<file path="src/rtl/sensor_input_conditioner_pkg.sv">
// Shared constants for the sensor input conditioner: channel indices and settle FSM encodings.
package sensor_input_conditioner_pkg;

  localparam int unsigned NUM_CH    = 7;
  localparam int unsigned CH_HIGH   = 0;
  localparam int unsigned CH_MIDDLE = 1;
  localparam int unsigned CH_LOW    = 2;
  localparam int unsigned CH_SOIL   = 3;
  localparam int unsigned CH_AIR    = 4;
  localparam int unsigned CH_TEMP   = 5;
  localparam int unsigned CH_SEL    = 6;

  localparam logic [0:0] ST_SETTLE = 1'b0;
  localparam logic [0:0] ST_RUN    = 1'b1;

  typedef logic [NUM_CH-1:0] ch_vec_t;

endpackage

</file>
<file path="src/rtl/sensor_input_conditioner_if.sv">
// Pin-side bundle: raw board inputs in, debounced sensor levels and status out.
interface sensor_input_conditioner_if;

  logic high_raw;
  logic middle_raw;
  logic low_raw;
  logic soil_raw;
  logic air_raw;
  logic temp_raw;
  logic seletor_raw;

  logic high;
  logic middle;
  logic low;
  logic umidadeDoSolo;
  logic umidadeDoAr;
  logic temperatura;
  logic seletor;
  logic changed;
  logic settled;

  modport master (
    output high_raw, middle_raw, low_raw, soil_raw, air_raw, temp_raw, seletor_raw,
    input  high, middle, low, umidadeDoSolo, umidadeDoAr, temperatura, seletor,
    input  changed, settled
  );

  modport slave (
    input  high_raw, middle_raw, low_raw, soil_raw, air_raw, temp_raw, seletor_raw,
    output high, middle, low, umidadeDoSolo, umidadeDoAr, temperatura, seletor,
    output changed, settled
  );

endinterface

</file>
<file path="src/rtl/sensor_input_conditioner_debounce_cell.sv">
// One channel: 2-flop synchroniser, hold counter and stable output register.
// toggle is high in the cycle the stable output takes a new value.
module debounce_cell #(
  parameter  int unsigned DEBOUNCE_CYCLES = 500000,
  localparam int unsigned CNT_W           = $clog2(DEBOUNCE_CYCLES + 3)
) (
  input  logic clk,
  input  logic reset,
  input  logic din_raw,
  output logic dout,
  output logic toggle
);

  localparam logic [CNT_W-1:0] CNT_TERM = CNT_W'(DEBOUNCE_CYCLES - 1);

  logic             sync1;
  logic             sync2;
  logic [CNT_W-1:0] cnt;

  // A disagreeing sample must persist for DEBOUNCE_CYCLES cycles; agreement restarts the count.
  always_ff @(posedge clk) begin
    if (reset) begin
      sync1  <= 1'b0;
      sync2  <= 1'b0;
      dout   <= 1'b0;
      toggle <= 1'b0;
      cnt    <= '0;
    end else begin
      sync1  <= din_raw;
      sync2  <= sync1;
      toggle <= 1'b0;
      if (sync2 == dout) begin
        cnt <= '0;
      end else if (cnt == CNT_TERM) begin
        dout   <= sync2;
        toggle <= 1'b1;
        cnt    <= '0;
      end else begin
        cnt <= cnt + CNT_W'(1);
      end
    end
  end

endmodule

</file>
<file path="src/rtl/sensor_input_conditioner.sv">
// Sensor front end: seven debounced channels, a post-reset settle window and a change strobe.
module sensor_input_conditioner
  import sensor_input_conditioner_pkg::*;
#(
  parameter  int unsigned DEBOUNCE_CYCLES = 500000,
  localparam int unsigned CNT_W           = $clog2(DEBOUNCE_CYCLES + 3)
) (
  input  logic                        clk,
  input  logic                        reset,
  sensor_input_conditioner_if.slave   bus
);

  localparam logic [CNT_W-1:0] SETTLE_TERM = CNT_W'(DEBOUNCE_CYCLES + 1);

  ch_vec_t          raw;
  ch_vec_t          q;
  ch_vec_t          tgl;
  logic [0:0]       state;
  logic [0:0]       state_nxt;
  logic [CNT_W-1:0] settle_cnt;
  logic [CNT_W-1:0] settle_cnt_nxt;

  assign raw[CH_HIGH]   = bus.high_raw;
  assign raw[CH_MIDDLE] = bus.middle_raw;
  assign raw[CH_LOW]    = bus.low_raw;
  assign raw[CH_SOIL]   = bus.soil_raw;
  assign raw[CH_AIR]    = bus.air_raw;
  assign raw[CH_TEMP]   = bus.temp_raw;
  assign raw[CH_SEL]    = bus.seletor_raw;

  for (genvar i = 0; i < NUM_CH; i++) begin : g_cell
    debounce_cell #(
      .DEBOUNCE_CYCLES(DEBOUNCE_CYCLES)
    ) u_cell (
      .clk    (clk),
      .reset  (reset),
      .din_raw(raw[i]),
      .dout   (q[i]),
      .toggle (tgl[i])
    );
  end

  assign bus.high          = q[CH_HIGH];
  assign bus.middle        = q[CH_MIDDLE];
  assign bus.low           = q[CH_LOW];
  assign bus.umidadeDoSolo = q[CH_SOIL];
  assign bus.umidadeDoAr   = q[CH_AIR];
  assign bus.temperatura   = q[CH_TEMP];
  assign bus.seletor       = q[CH_SEL];

  // Settle window state register
  always_ff @(posedge clk) begin
    if (reset) begin
      state      <= ST_SETTLE;
      settle_cnt <= '0;
    end else begin
      state      <= state_nxt;
      settle_cnt <= settle_cnt_nxt;
    end
  end

  // Settle window lasts DEBOUNCE_CYCLES+2 edges so the synchronisers and first debounce can flush
  always_comb begin
    state_nxt      = state;
    settle_cnt_nxt = settle_cnt;
    case (state)
      ST_SETTLE: begin
        if (settle_cnt == SETTLE_TERM) begin
          state_nxt      = ST_RUN;
          settle_cnt_nxt = '0;
        end else begin
          settle_cnt_nxt = settle_cnt + CNT_W'(1);
        end
      end
      ST_RUN: begin
        settle_cnt_nxt = '0;
      end
    endcase
  end

  // Both terms are flop outputs, so the strobe lines up with the output update cycle
  assign bus.settled = (state == ST_RUN);
  assign bus.changed = bus.settled & (|tgl);

endmodule

</file>
<file path="src/flat_wrapper.sv">
// flat-port wrapper written by rule: the top's interface ports become plain ports
module sensor_input_conditioner_flat import sensor_input_conditioner_pkg::*;
#(
  parameter  int unsigned DEBOUNCE_CYCLES = 500000,
  localparam int unsigned CNT_W           = $clog2(DEBOUNCE_CYCLES + 3)
)
  (clk, reset, bus_high_raw, bus_middle_raw, bus_low_raw, bus_soil_raw, bus_air_raw, bus_temp_raw, bus_seletor_raw, bus_high, bus_middle, bus_low, bus_umidadeDoSolo, bus_umidadeDoAr, bus_temperatura, bus_seletor, bus_changed, bus_settled);
  sensor_input_conditioner_if bus_i ();
  input  logic clk;
  input  logic reset;
  input wire logic [$bits(bus_i.high_raw)-1:0] bus_high_raw;
  input wire logic [$bits(bus_i.middle_raw)-1:0] bus_middle_raw;
  input wire logic [$bits(bus_i.low_raw)-1:0] bus_low_raw;
  input wire logic [$bits(bus_i.soil_raw)-1:0] bus_soil_raw;
  input wire logic [$bits(bus_i.air_raw)-1:0] bus_air_raw;
  input wire logic [$bits(bus_i.temp_raw)-1:0] bus_temp_raw;
  input wire logic [$bits(bus_i.seletor_raw)-1:0] bus_seletor_raw;
  output wire logic [$bits(bus_i.high)-1:0] bus_high;
  output wire logic [$bits(bus_i.middle)-1:0] bus_middle;
  output wire logic [$bits(bus_i.low)-1:0] bus_low;
  output wire logic [$bits(bus_i.umidadeDoSolo)-1:0] bus_umidadeDoSolo;
  output wire logic [$bits(bus_i.umidadeDoAr)-1:0] bus_umidadeDoAr;
  output wire logic [$bits(bus_i.temperatura)-1:0] bus_temperatura;
  output wire logic [$bits(bus_i.seletor)-1:0] bus_seletor;
  output wire logic [$bits(bus_i.changed)-1:0] bus_changed;
  output wire logic [$bits(bus_i.settled)-1:0] bus_settled;
  assign bus_i.high_raw = bus_high_raw;
  assign bus_i.middle_raw = bus_middle_raw;
  assign bus_i.low_raw = bus_low_raw;
  assign bus_i.soil_raw = bus_soil_raw;
  assign bus_i.air_raw = bus_air_raw;
  assign bus_i.temp_raw = bus_temp_raw;
  assign bus_i.seletor_raw = bus_seletor_raw;
  assign bus_high = bus_i.high;
  assign bus_middle = bus_i.middle;
  assign bus_low = bus_i.low;
  assign bus_umidadeDoSolo = bus_i.umidadeDoSolo;
  assign bus_umidadeDoAr = bus_i.umidadeDoAr;
  assign bus_temperatura = bus_i.temperatura;
  assign bus_seletor = bus_i.seletor;
  assign bus_changed = bus_i.changed;
  assign bus_settled = bus_i.settled;
  sensor_input_conditioner #(.DEBOUNCE_CYCLES(DEBOUNCE_CYCLES)) u_core (.clk(clk), .reset(reset), .bus(bus_i));
endmodule
</file>
<file path="config.mk">
export PLATFORM = ihp-sg13g2
export DESIGN_NAME = sensor_input_conditioner_flat
export DESIGN_NICKNAME = d
export VERILOG_FILES = /design/src/rtl/sensor_input_conditioner_pkg.sv /design/src/rtl/sensor_input_conditioner_if.sv /design/src/rtl/sensor_input_conditioner_debounce_cell.sv /design/src/rtl/sensor_input_conditioner.sv /design/src/flat_wrapper.sv
export SDC_FILE = /design/constraint.sdc
export NUM_CORES = 1
export LEC_CHECK = 0
export ABC_AREA = 1
export BUFFER_PORTS_ARGS = -buffer_cell sg13g2_buf_1
export CAP_MARGIN = 5
export CELL_PAD_IN_SITES_DETAIL_PLACEMENT = 1
export CELL_PAD_IN_SITES_GLOBAL_PLACEMENT = 1
export CORE_MARGIN = 20
export CORE_UTILIZATION = 25
export CTS_BUF_LIST = sg13g2_buf_8
export CTS_CLUSTER_DIAMETER = 120
export DETAILED_ROUTE_END_ITERATION = 7
export PLACE_DENSITY_LB_ADDON = 0.1
export SYNTH_ARGS = -nofsm -noshare
export SYNTH_HDL_FRONTEND = slang
export SYNTH_SLANG_ARGS = --single-unit
</file>
<file path="constraint.sdc">
create_clock -name clk -period 1.8 [get_ports clk]
set_clock_uncertainty 0.2 [all_clocks]
set_input_delay 0.36 -clock clk [delete_from_list [all_inputs] [get_ports clk]]
set_output_delay 0.36 -clock clk [all_outputs]
set_load 0.02 [all_outputs]
</file>
==> metrics.cfg, run 1 <==
[clocking]
insertion_delay_ns=0.31
cts_tree=built
root_buffer=buf_8
clk_pin_slew_ns=0.03
htreeDepth=5
cts.sinks=181
numCtsBuffers=49
clockBufferDepth=3

[outcome]
outcome=finished with violations
violations=fanout limit

[sta]
finalSetupViolCount=0
worst_slew_pin_slew_ns=0.203
whs_ns=0.0319
period_needed_ns=1.79
drv_fanout=1
rsz0062_at_grt=yes
max_freq_ghz=0.558
relSlewSlack_pct=91.9
final-max-slew-violation-count=0
period_share_pct=99.5
hold_viol_final=0

[finish]
nNetsFinal=1300
fin_util_pct=32.3
drive_above_1_share_pct=14.1
post-route-cell-area_mm2=0.0188
layout_commonest_cell=tiehi
antenna_cells=0
syn2layout_area_growth_pct=26.0
final_cell_mix=181 x tiehi, 180 x nor2_1, 166 x dfrbpq_1
layoutNonFillerInstCount=1300

[floorplanning]
ioPinCount=18
core_mm2=0.0581
tap_cells=0
start_util_pct=25.7
num_rows=63
die_w_um=284
die_h_um=284
die_area_mm2=0.0807

[setup_path]
start_kind=flop
critPathMaxFanout=3
endpoint_kind=flop
arrival_ns=1.78
crit_type=flop to flop
crit_start=u_core.g_cell[3].u_cell.cnt[1]
crit_required_ns=1.79
worstReg2RegStart=u_core.g_cell[3].u_cell.cnt[1]

[yosys]
syn_avg_cell_area_um2=16.3
synth_warnings=1
yosysUniqueCellTypes=27
synth_compound_area_share_pct=2.09
muxShareOfSynthArea_pct=0
synth_xor_area_share_pct=0.195
synth_comb_area_leader=simple AND/OR/NAND/NOR gates
synth-simple-area-share_pct=32.5
synth-seq-cells=181
yosysSeqAreaShare_pct=59.5
syn_inst=912
synth_area_mm2=0.0149

[global_route]
antenna_found_initial=0
grt_max_degree=17
grt_pass1_vias=6906
grt_pass1_wl_mm=39.5
grt_usage_pct=4.02
grt-ovfl-total=0

[place]
dp_cells=1168
io_buffers=17
post-dp-hpwl_mm=17.4
dpl_cell_area_mm2=0.0168
globalplace.congestion=0.461

[route]
drc=0
drt_first_pass_iters=4
dr.first_iter.drc_count=126
viasPerCell=4.87
num_vias=6331
wl_per_cell_um=18.5
ant_nets=0
routed_wl_mm=24.1

[hold_path]
hp-start=bus_middle_raw
hold_path.class=input port to flop

[pwr]
p_leak_uw=2.41
ir_drop_mv=6.90
p_per_area_mw_per_mm2=470
total_power_uw=8820

[job]
cap_violations=0

-- metal layers --
metal | GRT usage, % | vias up | wire (um)
Metal1 | - | 3676 | -
Metal3 | 6.82 | 15 | 10700
Metal2 | 9.46 | 2640 | 13300
Metal5 | 0 | - | 0
Metal4 | 0.0481 | 0 | 102
-- synth_stat cells --
| library cell | number | area [um2] |
|---|---|---|
| a21o_1 | 1 | 12.7 |
| a21oi_1 | 19 | 172 |
| and2_1 | 2 | 18.1 |
| and3_1 | 1 | 12.7 |
| and4_1 | 1 | 14.5 |
| buf_1 | 12 | 87.1 |
| dfrbpq_1 | 181 | 8870 |
| inv_1 | 138 | 751 |
| nand2_1 | 57 | 414 |
| nand2_2 | 23 | 250 |
| nand2b_1 | 4 | 36.3 |
| nand3_1 | 16 | 145 |
| nand3b_1 | 4 | 50.8 |
| nand4_1 | 20 | 218 |
| nor2_1 | 184 | 1340 |
| nor2_2 | 8 | 87.1 |
| nor2b_1 | 27 | 245 |
| nor2b_2 | 19 | 241 |
| nor3_1 | 141 | 1280 |
| nor3_2 | 15 | 245 |
| nor4_1 | 20 | 218 |
| nor4_2 | 1 | 21.8 |
| o21ai_1 | 14 | 127 |
| or4_1 | 1 | 14.5 |
| tiehi | 1 | 7.26 |
| xnor2_1 | 1 | 14.5 |
| xor2_1 | 1 | 14.5 |
-- power by group --
part	internal [uW]	switching, uW	total (uW)
Clock	2010	1210	3230
Sequential	5470	7.89	5480
Combinational	32.7	84.1	117
Total	7520	1300	8820
-- kinds of logic (layout without fill, tap and decap cells) --
| kind of cell | count (synthesis) | count (layout) |
|---|---|---|
| other | 1 | 181 |
| buffers and inverters | 150 | 358 |
| AOI/OAI and AO/OA | 34 | 34 |
| and+or+nand+nor | 544 | 544 |
| xor gates and xnor gates | 2 | 2 |
| DFF | 181 | 181 |
-- repair_timing --
action	in CTS	in global routing
hold buffers	5	1
resized for setup	6	50
pin swaps	4	32
hold endpoints to repair	5	1
setup buffers	4	63
setup endpoints to repair	9	39
-- worst max-delay path, cell delays in order, from the launching register on --
cell      delay (ns)
dfrbpq_2        0.19
nand2_2         0.06
nor2b_2         0.08
nand2_2         0.08
nor2_2          0.10
nand2_2         0.07
nor2_2          0.10
buf_1           0.08
buf_1           0.06
buf_1           0.06
buf_1           0.06
buf_1           0.07
buf_1           0.08
buf_1           0.08
buf_1           0.07
buf_1           0.06
buf_1           0.06
buf_1           0.07
nor3_1          0.04
-- flip-flops by register name, indices dropped and copies added, names as in the netlist --
signal / count
u_core.g_cell.u_cell.sync1: 7
u_core.g_cell.u_cell.dout: 7
u_core.g_cell.u_cell.cnt: 133
u_core.g_cell.u_cell.sync2: 7
u_core.g_cell.u_cell.toggle: 7
u_core.bus.settled: 1
u_core.settle_cnt: 19
-- cell type report --
cell class,count,area [um2]
Fill cell,4242,39300
Timing Repair Buffer,160,1250
Clock inverter,11,59.9
Sequential cell,181,8890
Tie cell,181,1310
Inverter,138,755
Clock buffer,49,1160
Multi-Input combinational cell,580,5340
-- worst paths after layout --
kind / endpoint / slack (ns) / depth (start not counted)
worst max-delay path: u_core.g_cell[3].u_cell.cnt[6] / 0.008 / 18
worst min-delay path: u_core.g_cell[1].u_cell.sync1 / 0.03 / 2
worst max register to register: u_core.g_cell[3].u_cell.cnt[6] / 0.008 / 18
worst min register to register: u_core.g_cell[1].u_cell.sync2 / 0.05 / 1
-- per-stage QoR --
stage	setup slack [ns]	setup TNS [ns]
finish	0.00819	0
global route	-0.0839	-0.891
CTS	0.00186	0
detailed placement	-0.0320	-0.114
global placement	-0.00179	-0.00179
floorplan	0.0687	0
(Power assumes the default switching activity.)
==> run 2: changes to the inputs <==
--- a/config.mk
+++ b/config.mk
@@ -16,6 +16,7 @@
 export CTS_CLUSTER_DIAMETER = 120
 export DETAILED_ROUTE_END_ITERATION = 7
 export PLACE_DENSITY_LB_ADDON = 0.1
+export RECOVER_POWER = 25
 export SYNTH_ARGS = -nofsm -noshare
 export SYNTH_HDL_FRONTEND = slang
 export SYNTH_SLANG_ARGS = --single-unit
==> run 2 against run 1 <==
The run still ends with fanout limit unresolved. Die area is the same. Clock power is essentially flat. First-iteration DRC count grew 4.0%. Critical path type unchanged. Sequential power is essentially flat. Wire length is essentially flat. Register-to-register slack is essentially flat.
==> metrics.cfg, run 2 (synthesis results as in run 1) <==
[job]
cap_violations=0

[global_route]
grt_pass1_vias=6906
grt_usage_pct=4.02
antenna_found_initial=0
grt_pass1_wl_mm=39.5
grt-ovfl-total=0
grt_max_degree=17

[clocking]
htreeDepth=5
insertion_delay_ns=0.31
cts_tree=built
root_buffer=buf_8
numCtsBuffers=49
clk_pin_slew_ns=0.03
clockBufferDepth=3
cts.sinks=181

[floorplanning]
num_rows=63
die_w_um=284
core_mm2=0.0581
start_util_pct=25.7
tap_cells=0
die_h_um=284
ioPinCount=18
die_area_mm2=0.0807

[sta]
whs_ns=0.0313
rsz0062_at_grt=yes
finalSetupViolCount=0
max_freq_ghz=0.558
relSlewSlack_pct=91.9
period_needed_ns=1.79
hold_viol_final=0
final-max-slew-violation-count=0
period_share_pct=99.5
finalSetupTns_ns=0
worst_slew_pin_slew_ns=0.203
drv_fanout=1

[setup_path]
start_kind=flop
crit_type=flop to flop
crit_required_ns=1.79
arrival_ns=1.78
critPathMaxFanout=3
endpoint_kind=flop

[route]
dr.first_iter.drc_count=131
routed_wl_mm=24.1
drc=0
drt_first_pass_iters=4
num_vias=6331
wl_per_cell_um=18.5
ant_nets=0
viasPerCell=4.87

[finish]
post-route-cell-area_mm2=0.0188
final_cell_mix=181 x tiehi, 180 x nor2_1, 166 x dfrbpq_1
drive_above_1_share_pct=13.9
antenna_cells=0
nNetsFinal=1300
layout_commonest_cell=tiehi
layoutNonFillerInstCount=1300
top_regs=u_core.g_cell.u_cell.cnt (133), u_core.settle_cnt (19)
largest_reg_flops=133
syn2layout_area_growth_pct=25.9
largest_register=u_core.g_cell.u_cell.cnt

[pwr]
p_per_area_mw_per_mm2=470
p_leak_uw=2.41
ir_drop_mv=6.90

[place]
io_buffers=17
post-dp-hpwl_mm=17.4
globalplace.congestion=0.461
dp_cells=1168
dpl_cell_area_mm2=0.0168

[outcome]
outcome=finished with violations
violations=fanout limit

[hold_path]
hold_path.class=input port to flop

## run 2: changes by cell type in the layout (fill, tap and decap cells not counted)
cell   before  now
buf_2      16   14
buf_1     137  139
## run 2: cell type report
cell class / count / area, um2
clock buffers: 49 / 1160
repair buffers: 160 / 1250
inverters: 138 / 755
multi-input cells: 580 / 5340
tie cells: 181 / 1310
clock inverters: 11 / 59.9
fillers: 4243 / 39300
flip-flops and latches: 181 / 8890
## run 2: critical path, stage by stage, from the launching register on
cell and delay [ns]:
dfrbpq_2 0.19, nand2_2 0.06, nor2b_2 0.08, nand2_2 0.08
nor2_2 0.10, nand2_2 0.07, nor2_2 0.10, buf_1 0.08
buf_1 0.06, buf_1 0.06, buf_1 0.06, buf_1 0.07
buf_1 0.08, buf_1 0.08, buf_1 0.07, buf_1 0.06
buf_1 0.06, buf_1 0.07, nor3_1 0.04
## run 2: per-stage QoR
stage | utilization, % | power (uW) | setup WS (ns)
5_1_grt | 32.3 | 9150 | -0.0839
4_1_cts | 31.2 | 8950 | 0.00186
3_5_place_dp | 28.9 | 5630 | -0.0320
2_1_floorplan | - | 5600 | 0.0687
3_3_place_gp | 28.9 | 5630 | -0.00179
6_report | 32.3 | 8820 | 0.00819
## run 2: worst paths after layout
kind / from / to / slack (ns) / cells past startpoint
setup / recovery: u_core.g_cell[3].u_cell.cnt[1] / u_core.g_cell[3].u_cell.cnt[6] / 0.008 / 18
hold reg to reg: u_core.g_cell[1].u_cell.sync1 / u_core.g_cell[1].u_cell.sync2 / 0.05 / 1
hold / removal: bus_middle_raw / u_core.g_cell[1].u_cell.sync1 / 0.03 / 2
setup reg to reg: u_core.g_cell[3].u_cell.cnt[1] / u_core.g_cell[3].u_cell.cnt[6] / 0.008 / 18
## run 2: layer usage
layer   routed length (um)  track usage (%)  vias to the layer above  share of wire [%]
Metal1                   -                -                     3676                  -
Metal2               13300             9.46                     2640                 55
Metal3               10700             6.82                       15                 45
Metal4                 102           0.0481                        0               0.42
Metal5                   0                0                        -                  0
## run 2: power by group
part / switching [uW] / internal [uW]
clock network: 1210 / 2010
logic: 84.1 / 32.2
registers: 7.89 / 5470
## run 2: repair_timing
action | 4_1_cts | 5_1_grt
setup buffers | 4 | 63
hold endpoints to repair | 5 | 1
setup endpoints to repair | 9 | 39
resized for setup | 6 | 50
pin swaps | 4 | 32
cloned | 0 | 0
hold buffers | 5 | 1
==> run 3: changes to the inputs <==
--- a/config.mk
+++ b/config.mk
@@ -19,4 +19,6 @@
 export RECOVER_POWER = 25
 export SYNTH_ARGS = -nofsm -noshare
 export SYNTH_HDL_FRONTEND = slang
+export SYNTH_HIERARCHICAL = 1
 export SYNTH_SLANG_ARGS = --single-unit
+export TNS_END_PERCENT = 30
==> run 3 against run 2 <==
The flow still finishes with violations (fanout limit). Critical path depth down 7. Core utilization down 0.77 points. Sequential power about the same. Final cell count down 3.8%. Global-route usage about the same. Sequential share of layout area up 1.0 points. Die area up 0.25%. Cell area down 2.2%. Setup slack better by 0.045 ns. Combinational power about the same. Non-clock buffer count down 39. Largest cell class unchanged. Largest power group unchanged.
==> metrics.cfg, run 3 <==
[pwr]
p_leak_uw=2.46
comb_power_share_pct=1.3
p_sw_uw=1280
switching_share_pct=14.6
total_power_uw=8800
internal_power_uw=7520
p_per_area_mw_per_mm2=480
clockPowerShare_pct=36.4
seqPwrFrac_pct=62.3
ir_drop_mv=5.11

[floorplanning]
core_mm2=0.0582
tap_cells=0
ioPinCount=18
die_area_mm2=0.0809
die_h_um=284
start_util_pct=25.7
die_w_um=284
num_rows=63

[route]
ant_nets=0
dr.first_iter.drc_count=115
drt_first_pass_iters=4
viasPerCell=4.94
wl_per_cell_um=18.4
routed_wl_mm=23.1
num_vias=6172
drc=0

[setup_path]
crit_path_max_incr_delay_ns=0.19
critPathMaxFanout=3
crit_required_ns=1.79
path_cells=nand3_1, nor3_2, nand4_1, buf_2, nor3_2, nand4_1, buf_2, nor3_2, nand3_1, nand2b_2, nor2b_2
start_kind=flop
crit_type=flop to flop
endpoint_kind=flop
arrival_ns=1.73
worst-r2r-cell-count=11
rr_endpoint=u_core/g_cell[2].u_cell/cnt[18]
crit_top_cell=nor3_2
regToRegSetupSlack_ns=0.05
cp_slowest_cell=dfrbpq_2
worstReg2RegStart=u_core/g_cell[2].u_cell/cnt[1]

[hold_path]
min_path_cells=1
hold_path.class=flop to flop
hp-start=u_core/g_cell[6].u_cell/sync1
min_to=u_core/g_cell[6].u_cell/sync2

[yosys]
synth_area_mm2=0.0149
yosysSeqAreaShare_pct=59.3
yosysMostFrequentCell=nor2_1
synth-seq-cells=181
synth_common_cells=185 x nor2_1, 181 x dfrbpq_1, 143 x nor3_1
synth_top_cell_by_area=dfrbpq_1
yosys-top-cells-area=dfrbpq_1 59%, nor2_1 9.0%, nor3_1 8.7%, inv_1 4.6%, nand2_1 2.8%
synth_top_area_share_pct=59.3
syn_avg_cell_area_um2=16.5
syn_inst=904
yosysUniqueCellTypes=20
synth_ff_type=dfrbpq_1
synth_warnings=11

[sta]
rsz0062_at_grt=yes
relSlewSlack_pct=91.3
final-max-slew-violation-count=0
finalWorstSetupSlack_ns=0.0536
finalSetupViolCount=0
max_freq_ghz=0.573
whs_ns=0.0558
drv_fanout=1
worst_slew_pin_slew_ns=0.217
period_share_pct=97.0
period_needed_ns=1.75
hold_viol_final=0

[global_route]
grt_pass1_wl_mm=39.3
grt_pass1_vias=6910
grt-ovfl-total=0
grt_usage_pct=3.97
antenna_found_initial=0
grt_max_degree=17

[clocking]
clockBufferDepth=3
clk_pin_slew_ns=0.03
numCtsBuffers=49
insertion_delay_ns=0.30
cts.sinks=181
htreeDepth=5
cts_tree=built
root_buffer=buf_8

[outcome]
violations=fanout limit
outcome=finished with violations

[finish]
syn2layout_area_growth_pct=22.8
antenna_cells=0
top_regs=u_core/g_cell.u_cell/cnt (133), u_core/settle_cnt (19)
final_cell_mix=183 x nor2_1, 181 x tiehi, 170 x dfrbpq_1
regArea_mm2=0.00889
largest_register=u_core/g_cell.u_cell/cnt
layoutNonFillerInstCount=1250
layout_commonest_cell=nor2_1
largest_reg_flops=133
drive_above_1_share_pct=11.8
multiInputGateArea_mm2=0.00528
nNetsFinal=1250
n_fill_cell=4209

[place]
globalplace.congestion=0.460
dp_slack_ns=0.0149
dp_cells=1156
io_buffers=17
post-dp-hpwl_mm=17.1

[job]
cap_violations=0

run 3: worst max-delay path: cells and delay by family (launching register included):
family / cells / cell delay (ns)
buf+inv: 2 / 0.22
flops: 1 / 0.19
simple gates: 9 / 1.01
run 3: worst max-delay path by stage:
stage | slack (ns) | end | startpoint
after floorplan | 0.12 | u_core/settle_cnt[18] | u_core/settle_cnt[1]
after global placement | 0.02 | u_core/settle_cnt[18] | u_core/settle_cnt[1]
after detailed placement | 0.01 | u_core/settle_cnt[18] | u_core/settle_cnt[1]
after CTS | 0.01 | u_core/settle_cnt[18] | u_core/settle_cnt[1]
after global routing | -0.1 | u_core/g_cell[2].u_cell/cnt[18] | u_core/g_cell[2].u_cell/cnt[0]
final | 0.05 | u_core/g_cell[2].u_cell/cnt[18] | u_core/g_cell[2].u_cell/cnt[1]
run 3: logic make-up after synthesis:
family	after synthesis	synth area share (%)
buffers and inverters	133	4.94
AO/OA/AOI/OAI	23	1.40
AND/OR/NAND/NOR	559	33.9
flip-flops	181	59.3
other	8	0.389
run 3: timing repair:
| action | in CTS | in global routing |
|---|---|---|
| resized for setup | 0 | 20 |
| gates cloned | 0 | 0 |
| pin swaps | 4 | 20 |
| setup endpoints to repair | 1 | 34 |
| setup buffers | 3 | 24 |
| hold buffers | 7 | 0 |
| endpoints found under the hold margin | 7 | 0 |
run 3: cell type report:
type / instances / share of cell area (%)
flip-flops and latches: 181 / 48.4
multi-input cells: 582 / 28.7
tie cells: 181 / 7.16
clock buffers: 49 / 6.30
repair buffers: 121 / 5.34
inverters: 125 / 3.71
clock inverters: 11 / 0.326
run 3: per-layer routing:
metal,global-route usage (%),wire (um)
Metal4,0,19
Metal3,6.90,10600
Metal2,9.22,12500
Metal5,0,0
run 3: metrics by stage:
| step | util (%) | TNS [ns] | cell area, um2 |
|---|---|---|---|
| 6_report | 31.5 | 0 | 18400 |
| 5_1_grt | 31.5 | -1.12 | 18400 |
| 4_1_cts | 31.2 | 0 | 18100 |
| 3_5_place_dp | 28.9 | 0 | 16800 |
| 3_3_place_gp | 28.9 | 0 | 16800 |
| 2_1_floorplan | - | 0 | 16200 |
run 3: power by group through the flow:
stage / registers [uW] / logic (uW) / clock network (uW)
finish: 5480 / 115 / 3200
global route: 5480 / 137 / 3510
CTS: 5480 / 111 / 3330
detailed placement: 5530 / 102 / 0
global placement: 5530 / 102 / 0
floorplan: 5530 / 69.4 / 0
